--- src/rtl/pe_collect_pkg.sv ---
// Shared types and helpers for the PE partial-sum collector:
// FSM state encoding, the FIFO pointer-width helper and the signed saturation bounds.
package pe_collect_pkg;

  typedef enum logic [2:0] {
    IDLE,
    WAIT_ACC,
    WAIT_ROOM,
    REQ,
    COLLECT,
    DRAIN,
    DONE
  } state_t;

  localparam int PSUM_W_DEF     = 48;
  localparam int GLB_W_DEF      = 32;
  localparam int ADDR_W_DEF     = 8;
  localparam int PARA_W_DEF     = 8;
  localparam int FIFO_DEPTH_DEF = 36;

  // Bits needed to index 'depth' entries (minimum 1).
  function automatic int ptr_width(input int depth);
    return (depth > 1) ? $clog2(depth) : 1;
  endfunction

  // Largest value representable in a w-bit two's-complement word.
  function automatic longint sat_max(input int w);
    return (longint'(1) << (w - 1)) - longint'(1);
  endfunction

  // Smallest value representable in a w-bit two's-complement word.
  function automatic longint sat_min(input int w);
    return -(longint'(1) << (w - 1));
  endfunction

endpackage

--- src/rtl/psum_sync_fifo.sv ---
// Synchronous FIFO with explicit pointer wrap, so DEPTH need not be a power of two.
// Read data is the registered entry at the read pointer (first-word fall-through).
module psum_sync_fifo
  import pe_collect_pkg::*;
#(
  parameter int WIDTH = 48,
  parameter int DEPTH = 36,
  parameter int CNT_W = ptr_width(DEPTH + 1)
) (
  input  logic             clk,
  input  logic             rst,
  input  logic             push,
  input  logic [WIDTH-1:0] wdata,
  input  logic             pop,
  output logic [WIDTH-1:0] rdata,
  output logic [CNT_W-1:0] count,
  output logic             full,
  output logic             empty
);

  localparam int PTR_W = ptr_width(DEPTH);

  logic [WIDTH-1:0] mem [DEPTH];
  logic [PTR_W-1:0] wr_ptr;
  logic [PTR_W-1:0] rd_ptr;
  logic             do_push;
  logic             do_pop;

  assign full    = (count == CNT_W'(DEPTH));
  assign empty   = (count == '0);
  assign do_push = push && !full;
  assign do_pop  = pop && !empty;
  assign rdata   = mem[rd_ptr];

  // Storage write.
  // NOTE: the data array has no reset; only pointers and count define validity, so clearing it would cost a reset net on every bit for nothing.
  always_ff @(posedge clk) begin
    if (do_push) mem[wr_ptr] <= wdata;
  end

  // Pointers wrap explicitly at DEPTH-1; count tracks occupancy with simultaneous push/pop.
  always_ff @(posedge clk or posedge rst) begin
    if (rst) begin
      wr_ptr <= '0;
      rd_ptr <= '0;
      count  <= '0;
    end else begin
      if (do_push) wr_ptr <= (wr_ptr == PTR_W'(DEPTH - 1)) ? '0 : wr_ptr + PTR_W'(1);
      if (do_pop)  rd_ptr <= (rd_ptr == PTR_W'(DEPTH - 1)) ? '0 : rd_ptr + PTR_W'(1);
      case ({do_push, do_pop})
        2'b10:   count <= count + CNT_W'(1);
        2'b01:   count <= count - CNT_W'(1);
        default: count <= count;
      endcase
    end
  end

endmodule

--- src/rtl/pe_psum_collector.sv ---
// Bus-side receiver for the PE partial-sum port: requests a burst once the PE has
// finished accumulating, buffers the words, and writes them to the GLB with
// auto-incrementing addresses. Optional macro PSUM_COLLECT_SAT_EN saturates each
// word to the GLB width before buffering; otherwise words are truncated at the output.
module pe_psum_collector
  import pe_collect_pkg::*;
#(
  parameter int PSUM_DATA_WIDTH = PSUM_W_DEF,
  parameter int GLB_DATA_WIDTH  = GLB_W_DEF,
  parameter int ADDR_WIDTH      = ADDR_W_DEF,
  parameter int PARA_WIDTH      = PARA_W_DEF,
  parameter int FIFO_DEPTH      = FIFO_DEPTH_DEF
) (
  input  logic                       clk,
  input  logic                       rst,
  input  logic                       start,
  input  logic [PARA_WIDTH-1:0]      num_psum,
  input  logic [ADDR_WIDTH-1:0]      base_addr,
  input  logic                       psum_acc_finish,
  output logic                       psum_out_start,
  input  logic [PSUM_DATA_WIDTH-1:0] psum_to_bus,
  input  logic                       psum_out_en,
  output logic [GLB_DATA_WIDTH-1:0]  glb_wdata,
  output logic [ADDR_WIDTH-1:0]      glb_waddr,
  output logic                       glb_wvalid,
  input  logic                       glb_wready,
  output logic                       busy,
  output logic                       collect_done,
  output logic                       err_cfg,
  output logic                       err_unexp
);

`ifdef PSUM_COLLECT_SAT_EN
  localparam int FIFO_W = GLB_DATA_WIDTH;
`else
  localparam int FIFO_W = PSUM_DATA_WIDTH;
`endif
  localparam int CNT_W = ptr_width(FIFO_DEPTH + 1);

  state_t                state;
  logic [PARA_WIDTH-1:0] num_q;
  logic [PARA_WIDTH-1:0] rx_cnt;
  logic [ADDR_WIDTH-1:0] waddr_q;
  logic                  stg_valid;
  logic [FIFO_W-1:0]     stg_data;
  logic [FIFO_W-1:0]     stg_next;
  logic [FIFO_W-1:0]     fifo_rdata;
  logic [CNT_W-1:0]      fifo_count;
  logic                  fifo_full;
  logic                  fifo_empty;
  logic                  start_acc;
  logic                  accept;
  logic                  drop;
  logic                  xfer;
  int                    free_slots;

  // Free entries count the word waiting in the input stage as already occupied.
  assign start_acc  = start && (state == IDLE);
  assign free_slots = FIFO_DEPTH - int'(fifo_count) - int'(stg_valid);
  assign accept     = psum_out_en && (state == COLLECT) && (free_slots > 0) && !fifo_full;
  assign drop       = psum_out_en && !accept;
  assign xfer       = glb_wvalid && glb_wready;

  assign glb_wvalid = !fifo_empty;
  assign glb_waddr  = waddr_q;
  // Forced to zero when empty so the bus never shows stale or uninitialised storage.
  assign glb_wdata  = fifo_empty ? '0 : fifo_rdata[GLB_DATA_WIDTH-1:0];

`ifdef PSUM_COLLECT_SAT_EN
  localparam logic signed [PSUM_DATA_WIDTH-1:0] SAT_HI = PSUM_DATA_WIDTH'(sat_max(GLB_DATA_WIDTH));
  localparam logic signed [PSUM_DATA_WIDTH-1:0] SAT_LO = PSUM_DATA_WIDTH'(sat_min(GLB_DATA_WIDTH));

  // Clamp the signed PE word into the GLB range before it is buffered.
  // NOTE: stg_next gets a default first, so no path through this block can leave it unassigned and infer a latch.
  always_comb begin
    stg_next = psum_to_bus[GLB_DATA_WIDTH-1:0];
    if ($signed(psum_to_bus) > SAT_HI)      stg_next = SAT_HI[GLB_DATA_WIDTH-1:0];
    else if ($signed(psum_to_bus) < SAT_LO) stg_next = SAT_LO[GLB_DATA_WIDTH-1:0];
  end
`else
  assign stg_next = psum_to_bus;

  // Upper psum bits are buffered but dropped by truncation at the output.
  logic unused_fifo_hi;
  assign unused_fifo_hi = ^fifo_rdata[FIFO_W-1:GLB_DATA_WIDTH];
`endif

  // Input stage: registers an accepted strobe, pushed into the FIFO on the next edge.
  // NOTE: sequential state uses non-blocking assignments so every flop samples pre-edge values regardless of block order.
  always_ff @(posedge clk or posedge rst) begin
    if (rst) begin
      stg_valid <= 1'b0;
      stg_data  <= '0;
    end else begin
      stg_valid <= accept;
      if (accept) stg_data <= stg_next;
    end
  end

  psum_sync_fifo #(
    .WIDTH (FIFO_W),
    .DEPTH (FIFO_DEPTH),
    .CNT_W (CNT_W)
  ) u_fifo (
    .clk   (clk),
    .rst   (rst),
    .push  (stg_valid),
    .wdata (stg_data),
    .pop   (xfer),
    .rdata (fifo_rdata),
    .count (fifo_count),
    .full  (fifo_full),
    .empty (fifo_empty)
  );

  // Write address: loads base on an accepted start, then advances per completed transfer.
  always_ff @(posedge clk or posedge rst) begin
    if (rst)            waddr_q <= '0;
    else if (start_acc) waddr_q <= base_addr;
    else if (xfer)      waddr_q <= waddr_q + ADDR_WIDTH'(1);
  end

  // Unexpected-strobe flag: sticky until the next accepted start; a new drop wins.
  always_ff @(posedge clk or posedge rst) begin
    if (rst) err_unexp <= 1'b0;
    else     err_unexp <= drop || (err_unexp && !start_acc);
  end

  // Control FSM with registered busy, request and completion outputs.
  always_ff @(posedge clk or posedge rst) begin
    if (rst) begin
      state          <= IDLE;
      num_q          <= '0;
      rx_cnt         <= '0;
      busy           <= 1'b0;
      psum_out_start <= 1'b0;
      collect_done   <= 1'b0;
      err_cfg        <= 1'b0;
    end else begin
      psum_out_start <= 1'b0;
      collect_done   <= 1'b0;
      case (state)
        IDLE: begin
          if (start) begin
            num_q   <= num_psum;
            rx_cnt  <= '0;
            err_cfg <= 1'b0;
            busy    <= 1'b1;
            if (num_psum == '0) begin
              state        <= DONE;
              collect_done <= 1'b1;
            end else if (int'(num_psum) > FIFO_DEPTH) begin
              err_cfg      <= 1'b1;
              state        <= DONE;
              collect_done <= 1'b1;
            end else begin
              state <= WAIT_ACC;
            end
          end
        end
        WAIT_ACC: if (psum_acc_finish) state <= WAIT_ROOM;
        WAIT_ROOM: begin
          if (free_slots >= int'(num_q)) begin
            state          <= REQ;
            psum_out_start <= 1'b1;
          end
        end
        REQ: state <= COLLECT;
        COLLECT: begin
          if (accept) begin
            rx_cnt <= rx_cnt + PARA_WIDTH'(1);
            if (rx_cnt == num_q - PARA_WIDTH'(1)) state <= DRAIN;
          end
        end
        DRAIN: begin
          if (!stg_valid && fifo_empty) begin
            state        <= DONE;
            collect_done <= 1'b1;
          end
        end
        DONE: begin
          state <= IDLE;
          busy  <= 1'b0;
        end
        default: begin
          state <= IDLE;
          busy  <= 1'b0;
        end
      endcase
    end
  end

endmodule

--- config.mk ---
export PLATFORM = asap7
export DESIGN_NAME = pe_psum_collector
export DESIGN_NICKNAME = d
export VERILOG_FILES = /design/src/rtl/pe_collect_pkg.sv /design/src/rtl/psum_sync_fifo.sv /design/src/rtl/pe_psum_collector.sv
export SDC_FILE = /design/constraint.sdc
export NUM_CORES = 1
export LEC_CHECK = 0
export BUFFER_PORTS_ARGS = -buffer_cell BUFx2_ASAP7_75t_R
export CORE_MARGIN = 3
export CORE_UTILIZATION = 30
export CORNER = TC
export CTS_BUF_LIST = BUFx8_ASAP7_75t_R
export DETAILED_ROUTE_END_ITERATION = 7
export PLACE_DENSITY = 0.5
export REMOVE_ABC_BUFFERS = 1
export SLEW_MARGIN = 20
export SYNTH_ARGS = -nofsm -noshare
export SYNTH_HDL_FRONTEND = slang
export SYNTH_HIERARCHICAL = 1
export SYNTH_MINIMUM_KEEP_SIZE = 0
export SYNTH_SLANG_ARGS = --single-unit
--- constraint.sdc ---
# times in ps, capacitances in fF
create_clock -name clk -period 550 [get_ports clk]
set_clock_uncertainty 20 [all_clocks]
set_input_delay 27.5 -clock clk [delete_from_list [all_inputs] [get_ports clk]]
set_output_delay 27.5 -clock clk [all_outputs]
set_load 5 [all_outputs]
After elaboration in Yosys (flattened, before gate mapping)
Memories as Yosys holds them, arrays and structs flattened.
Cells that the tools add are included.
{"block": "classes", "add_sub_neg": 9, "order_cmp": 3, "n_eq_ne": 17, "mux": 30, "bitwise": 1, "reduce_logical": 27}
{"operator": "$mux 32", "count": 1}
{"operator": "$mux 8", "count": 4}
{"operator": "$mux 3", "count": 8}
{"operator": "$add 6x1->6 const B", "count": 3}
{"operator": "$eq 6x6->1 const B", "count": 3}
{"operator": "$pmux 3 s6", "count": 1}
{"operator": "$add 8x1->8 const B", "count": 2}
{"operator": "$pmux 8 s2", "count": 1}
{"operator": "$mux 6", "count": 2}
{"operator": "$pmux 6 s2", "count": 1}
{"operator": "$logic_and 1x1->1", "count": 10}
{"operator": "$mux 1", "count": 10}
{"operator": "$ne 2x2->1 const B", "count": 5}
{"operator": "$ge 8x9->1", "count": 1}
{"operator": "$eq 8x8->1", "count": 1}
{"operator": "$gt 8x1->1 const B", "count": 1}
{"operator": "$gt 8x6->1 const B", "count": 1}
{"operator": "$logic_not 8->1", "count": 1}
{"operator": "$sub 7x2->8", "count": 1}
{"operator": "$sub 8x1->8 const B", "count": 1}
{"operator": "$sub 6x6->7 const A", "count": 1}
{"operator": "$eq 3x2->1 const B", "count": 2}
{"operator": "$eq 3x3->1 const B", "count": 2}
{"operator": "$logic_not 6->1", "count": 1}
{"operator": "other kinds (15)", "count": 23}
{"block": "word_totals", "reg_bits": 99, "mem_bits_rw": 1728, "input_bits": 70, "memories": 1}
{"memory": "u_fifo.mem", "depth": 36, "width": 48, "read_ports": 1, "rd_ports_with_merged_regs": 0, "wr": 1, "line": "psum_sync_fifo.sv:23", "rtl": "logic [WIDTH-1:0] mem [DEPTH];"}

Logic depth before layout (Yosys ltp)
Gate-level depths: netlist (run 1).
{"block": "logic_depth", "word_depth": 8, "mapped_depth": 14, "mapped_depth_nobuf": 12}

By module
The synthesis (run 1) kept the hierarchy.
{"module": "psum_sync_fifo", "n_inst": 1, "cells_per_inst": 9194, "area_each_um2": 1168.091, "seq_area_each_um2": 510.708}
{"module": "pe_psum_collector", "n_inst": 1, "cells_per_inst": 484, "area_each_um2": 66.004, "seq_area_each_um2": 30.705}

Least setup slack after synthesis (run 1)
Ideal clock, no wire load.
{"block": "synth_path", "path_type": "reg2reg", "startpoint": "register u_fifo.count[1]", "endpoint": "register stg_data[0]", "setup_time_ps": 18.8, "arrival_time_ps": 411.1, "slack_ps": 100.1, "path_stages_with_launch": 12, "path_buffers": 2, "period_less_slack_ps": 449.9, "path_cell_list": "DFFASRHQNx1 INVx1 OR2x6 OR4x1 INVx1 FAx1 OR3x1 OAI21x1 BUFx3 BUFx2 OR2x2 OA21x2"}
{"block": "synth_between", "elab_chain_len": 5}
{"item": "start: declaration", "line": "psum_sync_fifo.sv:16", "rtl": "output logic [CNT_W-1:0] count,"}
{"item": "start signal: assignment", "line": "psum_sync_fifo.sv:51", "rtl": "2'b10: count <= count + CNT_W'(1);"}
{"item": "start signal: assignment", "line": "psum_sync_fifo.sv:52", "rtl": "2'b01: count <= count - CNT_W'(1);"}
{"item": "start signal: assignment", "line": "psum_sync_fifo.sv:53", "rtl": "default: count <= count;"}
{"item": "$sub 6x6->7", "line": "pe_psum_collector.sv:59", "rtl": "assign free_slots = FIFO_DEPTH - int'(fifo_count) - int'(stg_valid);"}
{"item": "$sub 7x2->8", "line": "pe_psum_collector.sv:59"}
{"item": "$gt 8x1->1", "line": "pe_psum_collector.sv:60", "rtl": "assign accept = psum_out_en && (state == COLLECT) && (free_slots > 0) && !fifo_full;"}
{"item": "$logic_and 1x1->1", "line": "pe_psum_collector.sv:60"}
{"item": "$logic_and 1x1->1 *", "line": "pe_psum_collector.sv:60"}
{"item": "end signal: assignment", "line": "pe_psum_collector.sv:96", "rtl": "if (accept) stg_data <= stg_next;"}
{"item": "end: declaration", "line": "pe_psum_collector.sv:45", "rtl": "logic [FIFO_W-1:0] stg_data;"}
Mark *: on every way between the ends. The rest lies on a longest branch, timed or not.
A chain may end at the register's enable or synchronous reset.

Worst setup path after layout (run 1)
{"block": "layout_path", "startpoint": "register u_fifo.rd_ptr[1]", "endpoint": "output glb_wdata[16]"}
{"block": "layout_between", "elab_chain_len": 2}
{"item": "start: declaration", "line": "psum_sync_fifo.sv:25", "rtl": "logic [PTR_W-1:0] rd_ptr;"}
{"item": "start signal: assignment", "line": "psum_sync_fifo.sv:49", "rtl": "if (do_pop) rd_ptr <= (rd_ptr == PTR_W'(DEPTH - 1)) ? '0 : rd_ptr + PTR_W'(1);"}
{"item": "$mem_v2 36x48"}
{"item": "via fifo_rdata[16]", "line": "pe_psum_collector.sv:47", "rtl": "logic [FIFO_W-1:0] fifo_rdata;"}
{"item": "$mux 32", "line": "pe_psum_collector.sv:67", "rtl": "assign glb_wdata = fifo_empty ? '0 : fifo_rdata[GLB_DATA_WIDTH-1:0];"}
{"item": "end: declaration", "line": "pe_psum_collector.sv:23", "rtl": "output logic [GLB_DATA_WIDTH-1:0] glb_wdata,"}
The timed path passes the listed nets, and every way through them passes these cells.

==> run metrics, run 1 <==
Yosys warning total 33; CTS max path bufs 3; Final Max Slew Viols 0; Mapped Area 855 µm²; routability cong. 0.559; run status finished with violations; final std cells w/o fill 7,670; Worst Setup Start Kind flip-flop; CTS H-Tree Depth 4; Worst EP required 502 ps; failing checks negative setup slack; Die ar. 3530 µm²; min Tclk post-route 551 ps; placement-stage cell area 848 µm²; Max Fanout on Critical Path 55; Die W 59.4 µm; HPWL Detailed 13,700 µm; Post-Route WL 25,000 µm; Pre-Repair DR Iteration Count 4; Root Driver BUFx8; final setup TNS -1.31 ps; # setup viols final 2; fmax 1820 MHz; share of cells above drive strength 1 0.286; Mapped Cells 6,780; Setup crit end kind primary output; CTS Sinks 1,235; Power per Cell Area 14,300 nW/µm²; CP Class reg -> out; worst-margin pin slew 236 ps; layout overhead on the synthesized area 9.72%; Tcrit/Tclk final 1.00; first-pass GRT wire length 34,400 µm; Worst slew margin 0.262; vias in the first global route 51.9k; GRT Util Overall 0.0804; initial DRC count 1,368; worst vdd ir 5.78 mV; ANT cells 0; CTS tree built; average wire per cell in the routed design 3.26 µm; Layout Nets 7,040; Clock transition at path regs 15 ps; largest net degree at the start of global routing 65; routed via count 60.5k; Avg Cell Area, Syn 0.126 µm²; post-route cell area 938 µm²; post-layout util 0.332; IO Port Bufs 99; hold crit path type in -> reg; latest clock arrival within the worst-skew pair 112 ps; cts bufs inserted 156; Core Footprint 2820 µm²; FP Rows 196; Overflow after GRT 0; placed insts 6,963; RSZ-0062 raised after global routing yes; crit path DAT 503 ps; io pins 116; DRC 0; ANT nets after route 0; max cap viols 0; Fin. Hold Viols 0; setup slack after layout -0.795 ps; Starting Density 0.303; P_leak 851 nW; vias per inst 7.89; Die Y 59.4 µm; Filler cells 12.9k
[sequential cells by signal (all words and copies together) (netlist names)]
name and flops:
err_cfg 1, state 3, u_fifo/count 6, busy 1, num_q 8, rx_cnt 8, glb_waddr 8, u_fifo/rd_ptr 6
collect_done 1, u_fifo/wr_ptr 6, stg_data 32, psum_out_start 1, stg_valid 1, err_unexp 1, u_fifo/mem 1152
[worst max-delay path, stage by stage, from the launching register on]
cell and delay (ps):
DFFASRHQNx1 70, BUFx3 36, BUFx10 33, OA211x2 70, OR3x1 42, AND4x1 27
OR3x1 32, AND2x2 22, BUFx6f 20
[through the flow]
| stage | hold slack, ps | power (mW) | worst slack, ps |
|---|---|---|---|
| 2_1_floorplan | 14.2 | 8.47 | -3465 |
| 3_3_place_gp | 32.2 | 10.4 | 41.6 |
| 3_5_place_dp | 32.4 | 10.4 | 41.8 |
| 4_1_cts | 0.0384 | 13.2 | -8.68 |
| 5_1_grt | 3.97 | 13.9 | -20.0 |
| 6_report | 18.0 | 13.4 | -0.795 |
[layout make-up]
cell class / instances / area [µm²] / share of cell area
flip-flops and latches: 1235 / 367 / 0.392
tie cells: 83 / 3.63 / 0.00387
inverters: 446 / 20.2 / 0.0215
clock inverters: 86 / 4.46 / 0.00476
well taps: 590 / 17.2 / 0.0183
multi-input cells: 4283 / 408 / 0.435
repair inverters: 5 / 0.627 / 0.000668
clock buffers: 184 / 32.2 / 0.0343
repair buffers: 758 / 84.6 / 0.0902
[path summary, 6_finish.rpt]
| check | startpoint | end | slack (ps) | cells after the start |
|---|---|---|---|---|
| max | u_fifo/rd_ptr[1]$_DFFE_PP0P_ | glb_wdata[16] | -0.8 | 8 |
| min | psum_to_bus[23] | stg_data[23]$_DFFE_PP0P_ | 18 | 8 |
| max reg2reg | u_fifo/count[0]$_DFFE_PP0P_ | stg_data[6]$_DFFE_PP0P_ | 32 | 12 |
| min reg2reg | rx_cnt[7]$_DFFE_PP0P_ | rx_cnt[7]$_DFFE_PP0P_ | 43 | 1 |
| max in group asynchronous | rst | stg_data[5]$_DFFE_PP0P_ | 386 | 10 |
| min in group asynchronous | rst | u_fifo/count[0]$_DFFE_PP0P_ | 24 | 7 |
[placed cells by master, fill, tap and decap left out, types with 45 or more instances in the layout]
cell type       n
TIEHIx1        83
OA21x2        179
BUFx8         195
BUFx3         141
INVx1         504
AND2x2        201
BUFx6f        116
AOI21x1        45
BUFx2         376
NOR2x1       1070
AO21x1       1267
DFFASRHQNx1    83
OR3x1         128
DFFHQNx1     1152
BUFx12f        52
NAND2x1       452
AOI211x1       64
OR2x2         116
OR4x1          50
AND3x1         55
OA211x2       439
[metal layers]
metal / vias to the layer above / track usage / routed length (µm) / share of wire
M1: 22600 / - / - / -
M2: 34600 / 0.195 / 10800 / 0.43
M3: 2902 / 0.162 / 11800 / 0.47
M4: 360 / 0.0194 / 1960 / 0.078
M5: 4 / 0.0120 / 458 / 0.018
M6: 2 / 0 / 0 / 0
M7: - / 0 / 2 / 0.000080
[repair_timing]
item,4_1_cts,5_1_grt
pin swaps,27,65
setup buffers,37,32
hold endpoints to repair,134,0
hold buffers,307,0
endpoints found under the setup margin,32,32
cloned,38,21
gates resized for setup,244,109
[power breakdown]
| group | internal [mW] | total (mW) | switching [mW] | leakage [nW] |
|---|---|---|---|---|
| clock | 1.16 | 2.16 | 0.999 | 47.4 |
| sequential | 4.17 | 4.77 | 0.602 | 266 |
| combinational | 3.31 | 6.51 | 3.20 | 538 |
Note: power is estimated with default switching activity, not from simulation.
==> run 2, diff against run 1 <==
Settings changed: PLACE_DENSITY 0.5 to 0.52, TNS_END_PERCENT from default to 5.
Clock period 550 ps to 450 ps, I/O delays scaled along.
==> run metrics, run 2 (same netlist as run 1, synthesis figures left out) <==
run status finished with violations; failing checks negative setup slack; worst-margin pin slew 234 ps (-2.18 ps); CTS tree built; worst vdd ir 5.13 mV (-11%); Largest Register u_fifo/mem; Max Fanout on Critical Path 24 (-56%); layout overhead on the synthesized area 8.51%; Worst slew margin 0.269 (+0.00682); RSZ-0062 raised after global routing yes; crit path DAT 510 ps (+7 ps); reg-to-reg startpoint u_fifo/count[3]$_DFFE_PP0P_; first-pass GRT wire length 33,600 µm (-2.2%); Core Footprint 2820 µm² (unchanged); Fin. Hold Viols 0 (unchanged); Clock transition at path regs 16 ps (about the same); fmax 1810 MHz; crit-path cells BUFx6f -> BUFx6f -> BUFx6f -> BUFx12f -> BUFx3 -> AOI21x1 -> AO221x1 -> OA211x2 -> OA31x2 -> AND2x2 -> BUFx2; cells on worst reg2reg path 8 (-4); Post-Route WL 23,900 µm (-4.4%); P_int 10.2 mW (+18%); CTS Sinks 1,235 (unchanged); Largest stage delay, worst path 67 ps (-4 ps); latest clock arrival within the worst-skew pair 113 ps (about the same); ANT nets after route 0 (unchanged); M3 WL post-DR 11,400 µm (-3.4%); CTS max path bufs 3 (unchanged); CTS H-Tree Depth 4 (unchanged); Die Y 59.4 µm (unchanged); DRC 0 (unchanged); pre-CTS WS 10.8 ps (-30.9 ps); switching part of the total power 0.355 (-0.00174); average wire per cell in the routed design 3.12 µm (-4.3%); hold crit path type in -> async; Final Max Slew Viols 0 (unchanged); Top Registers u_fifo/mem (1152), stg_data (32); Root Driver BUFx8; CP Class reg -> out; setup slack after layout -103 ps (-102 ps); min Tclk post-route 553 ps; commonest non-fill, non-tap cell in the layout AO21x1; Die W 59.4 µm (unchanged); Worst path most repeated cell BUFx6f; IO Port Bufs 99 (unchanged); Worst EP required 408 ps (-95 ps); Worst Setup Start Kind flip-flop; Flop pwr share 0.367 (+0.012); Starting Density 0.303 (unchanged); GRT Util Overall 0.0781 (-0.00229); most frequent cells in the layout 1,269 x AO21x1, 1,152 x DFFHQNx1, 1,070 x NOR2x1; initial DRC count 1,322 (-3.4%); vias in the first global route 51.6k (-0.55%); clock power share 0.178 (+0.017); routed via count 59.9k (-0.96%); max layer used M5; M4 Wirelength 1950 µm (-0.51%); share of cells above drive strength 1 0.286 (+0.000343); # setup viols final 32 (+30); placement-stage cell area 859 µm² (+1.2%); Pre-Repair DR Iteration Count 5 (+1); number of flip-flops under the largest register name 1,152 (unchanged); NetSw 5.63 mW (+17%); Crit Reg-Reg Endpoint u_fifo/mem[16][17]$_DFFE_PP_; ANT cells 0 (unchanged); CP max stage cell DFFASRHQNx1; Filler cells 12.8k (-0.90%); HPWL Detailed 14,300 µm (+4.4%); Setup crit end kind primary output; combinational power share 0.455 (-0.029); Layout Nets 7,024 (-0.23%); routability cong. 0.558 (-0.18%); FP Rows 196 (unchanged); wire length on M2 10,100 µm (-6.2%); Overflow after GRT 0 (unchanged); Worst R2R Setup Slack 11 ps (-21 ps); cts bufs inserted 158 (+1.3%); Die ar. 3530 µm² (unchanged); hold_ws 17.5 ps (-0.565 ps); largest net degree at the start of global routing 65 (unchanged); max cap viols 0 (unchanged); io pins 116 (unchanged); Power per Cell Area 17,100 nW/µm² (+19%); vias per inst 7.82 (-0.89%); P_leak 836 nW (-1.8%); Tcrit/Tclk final 1.23; post-route cell area 928 µm² (-1.1%)
-- run 2: changes by cell type in the layout (fill, tap and decap cells not counted), moves of 11 or more --
cell     previous run  this run
BUFx12f            52        12
BUFx16f            16         4
BUFx2             376       418
BUFx3             141       181
BUFx4f             18         4
BUFx6f            116       105
BUFx8             195       207
INVx1             504       491
-- run 2: repair_timing --
action                                  in CTS  in global routing
gates resized for setup                     23                 40
setup buffers                                4                  2
endpoints found under the setup margin      32                 45
endpoints found under the hold margin      152                  7
pin swaps                                    2                 13
hold buffers                               329                  2
-- run 2: cell type report --
type	count	area, µm²	share of cell area
clock buffer	207	36.2	0.0390
clock inverter	76	4.02	0.00434
inverter	446	20.0	0.0216
multi-input combinational	4283	407	0.439
sequential	1235	367	0.396
tap	590	17.2	0.0185
tie	83	3.63	0.00391
timing repair buffer	745	72.3	0.0780
-- run 2: how the worst max path moves through the flow --
stage                                 start             to  slack [ps]  depth (start not counted)
2_1_floorplan  u_fifo/rd_ptr[0]$_DFFE_PP0P_  glb_wdata[13]       -3560                          7
3_3_place_gp   u_fifo/rd_ptr[0]$_DFFE_PP0P_  glb_wdata[18]          15                         10
3_5_place_dp   u_fifo/rd_ptr[2]$_DFFE_PP0P_  glb_wdata[30]          11                          9
4_1_cts        u_fifo/rd_ptr[0]$_DFFE_PP0P_   glb_wdata[9]        -108                         11
5_1_grt        u_fifo/rd_ptr[1]$_DFFE_PP0P_   glb_wdata[1]        -127                         11
6_report       u_fifo/rd_ptr[1]$_DFFE_PP0P_   glb_wdata[1]        -103                         11
-- run 2: worst max-delay path, delay by kind of cell (launching register included) --
family                 cells  cell delay (ps)
and+or+nand+nor            1               21
buffers and inverters      6              167
DFF                        1               67
AOI/OAI and AO/OA          4              108
-- run 2: stage by stage --
step / power (mW) / setup TNS [ps] / util / cells
finish: 15.8 / -2868 / 0.329 / 7665
global route: 16.4 / -3749 / 0.329 / 7665
CTS: 15.8 / -3239 / 0.328 / 7657
detailed placement: 12.9 / 0 / 0.304 / 7041
global placement: 12.9 / 0 / 0.304 / 7041
floorplan: 10.2 / -175154 / - / 6047
-- run 2: power by group through the flow --
stage               sequential [mW]  clock (mW)  combinational, mW
floorplan                      6.01           0               4.23
global placement               5.92           0               6.99
detailed placement             5.92           0               7.01
CTS                            5.82        2.85               7.18
global route                   5.87        2.97               7.57
finish                         5.82        2.82               7.21
-- run 2: per-layer routing --
layer | GRT usage | up-vias
M4 | 0.0176 | 352
M1 | - | 22600
M2 | 0.190 | 33900
M7 | 0 | -
M3 | 0.158 | 3052
M6 | 0 | 0
M5 | 0.0118 | 0
==> run 3, diff against run 2 <==
Settings changed: ABC_AREA from default to 1, REMOVE_ABC_BUFFERS 1 to default.
==> run metrics, run 3 <==
run status finished with violations; failing checks negative setup slack; number of flip-flops under the largest register name 1,152 (unchanged); fmax 1840 MHz (+1.6%); placed insts 6,859 (-2.6%); Fin. Hold Viols 0 (unchanged); Yosys warning total 33 (unchanged); Mapped Area 854 µm² (about the same); ANT cells 0 (unchanged); Largest Register u_fifo/mem; placement-stage cell area 853 µm² (-0.63%); vias in the first global route 53.1k (+3.0%); Final Max Slew Viols 0 (unchanged); ANT nets after route 0 (unchanged); GRT Util Overall 0.0776 (-0.000489); Root Driver BUFx8; Starting Density 0.303 (about the same); Top Registers u_fifo/mem (1152), stg_data (32); worst vdd ir 7.74 mV (+51%); P_leak 901 nW (+7.8%); Power per Cell Area 14,600 nW/µm² (-14%); crit path DAT 502 ps (-8 ps); RSZ-0062 raised after global routing yes; FP Rows 196 (unchanged); commonest non-fill, non-tap cell in the layout AO21x1; Die Y 59.4 µm (about the same); Worst Setup Start Kind flip-flop; routability cong. 0.558 (-0.11%); Worst slew margin 0.396 (+0.127); largest net degree at the start of global routing 88 (+35%); hold crit path type in -> reg; Setup crit end kind primary output; CTS tree built; io pins 116 (unchanged); final setup TNS -4037 ps (-1169 ps); routed via count 61.3k (+2.3%); IO Port Bufs 99 (unchanged); first-pass GRT wire length 34,000 µm (+1.0%); post-layout util 0.330 (+0.00130); worst-margin pin slew 193 ps (-40.6 ps); latest clock arrival within the worst-skew pair 112 ps (about the same); setup slack after layout -94.2 ps (+8.50 ps); most frequent cells in the layout 1,481 x AO21x1, 1,170 x NAND2x1, 1,152 x DFFHQNx1; Core Footprint 2820 µm² (-0.10%); hold_ws 18.6 ps (+1.10 ps); CTS Sinks 1,235 (unchanged); average wire per cell in the routed design 3.20 µm (+2.6%); initial DRC count 1,074 (-19%); Clock transition at path regs 15 ps (about the same); CTS H-Tree Depth 4 (unchanged); # setup viols final 76 (+140%); DRC 0 (unchanged); Die W 59.4 µm (about the same); Overflow after GRT 0 (unchanged); Max Fanout on Critical Path 12 (-50%); Power Total 13.6 mW (-14%); Pre-Repair DR Iteration Count 4 (-1); CTS max path bufs 3 (unchanged); Mapped Cells 6,571 (-3.1%); Avg Cell Area, Syn 0.130 µm² (+3.1%); post-route cell area 930 µm² (+0.29%); min Tclk post-route 544 ps (-8.50 ps); vias per inst 8.15 (+4.2%); layout overhead on the synthesized area 8.92%; Post-Route WL 24,100 µm (+0.78%); CP Class reg -> out; max cap viols 0 (unchanged); Layout Nets 6,903 (-1.7%); Worst EP required 408 ps (about the same); share of cells above drive strength 1 0.338 (+0.0514); HPWL Detailed 14,200 µm (-1.2%); final std cells w/o fill 7,527 (-1.8%); Die ar. 3520 µm² (about the same); cts bufs inserted 153 (-3.2%); Tcrit/Tclk final 1.21 (-0.0189); pre-CTS WS -54.5 ps (-65.3 ps)
[run 3: worst paths after layout]
path                                                endpoint  slack, ps  cells after the start                    startpoint
worst max-delay path                            glb_wdata[4]        -94                     13  u_fifo/rd_ptr[0]$_DFFE_PP0P_
worst min-delay path                    state[0]$_DFFE_PP0P_         19                     10               psum_acc_finish
worst max register to register      stg_data[21]$_DFFE_PP0P_        -47                     16   u_fifo/count[1]$_DFFE_PP0P_
worst min register to register   u_fifo/mem[29][1]$_DFFE_PP_         45                      2   u_fifo/mem[29][1]$_DFFE_PP_
max in group asynchronous       u_fifo/wr_ptr[1]$_DFFE_PP0P_        322                     10                           rst
min in group asynchronous                err_unexp$_DFF_PP0_         19                      9                           rst
[run 3: critical path, stage by stage, from the launching register on]
cell         delay (ps)
DFFASRHQNx1          59
BUFx3                24
BUFx12f              24
CKINVDCx16           10
BUFx6f               29
BUFx12f              22
AO21x1               23
AO21x1               22
AND3x1               16
OR3x1                33
OA21x2               30
AOI21x1              24
AND2x2               26
BUFx2                28
[run 3: area by class of cell]
class                      count  area [µm²]
fill                       12700        1890
multi-input combinational   4408         416
sequential                  1235         367
timing repair buffer         819        83.5
clock buffer                 175        30.6
tap                          590        17.2
inverter                     129        6.56
clock inverter                86        5.06
tie                           83        3.63
timing repair inverter         2       0.758
[run 3: what timing repair did]
item / 4_1_cts / 5_1_grt
cloned: 17 / 16
gates resized for setup: 112 / 93
setup endpoints to repair: 78 / 109
hold buffers: 354 / 1
hold endpoints to repair: 128 / 21
pin swaps: 22 / 36
setup buffers: 7 / 12
[run 3: routing by layer]
| layer | share of wire | GRT usage | wire, µm |
|---|---|---|---|
| M7 | 0 | 0 | 0 |
| M6 | 0 | 0 | 0 |
| M5 | 0.016 | 0.00967 | 375 |
| M4 | 0.080 | 0.0163 | 1940 |
| M3 | 0.47 | 0.154 | 11400 |
| M2 | 0.43 | 0.195 | 10400 |
[run 3: power breakdown]
group | switching (mW) | internal (mW) | total (mW) | leakage [nW]
sequential | 0.257 | 3.81 | 4.07 | 259
combinational | 3.74 | 3.22 | 6.96 | 596
clock | 1.23 | 1.36 | 2.58 | 45.5
total | 5.22 | 8.39 | 13.6 | 901
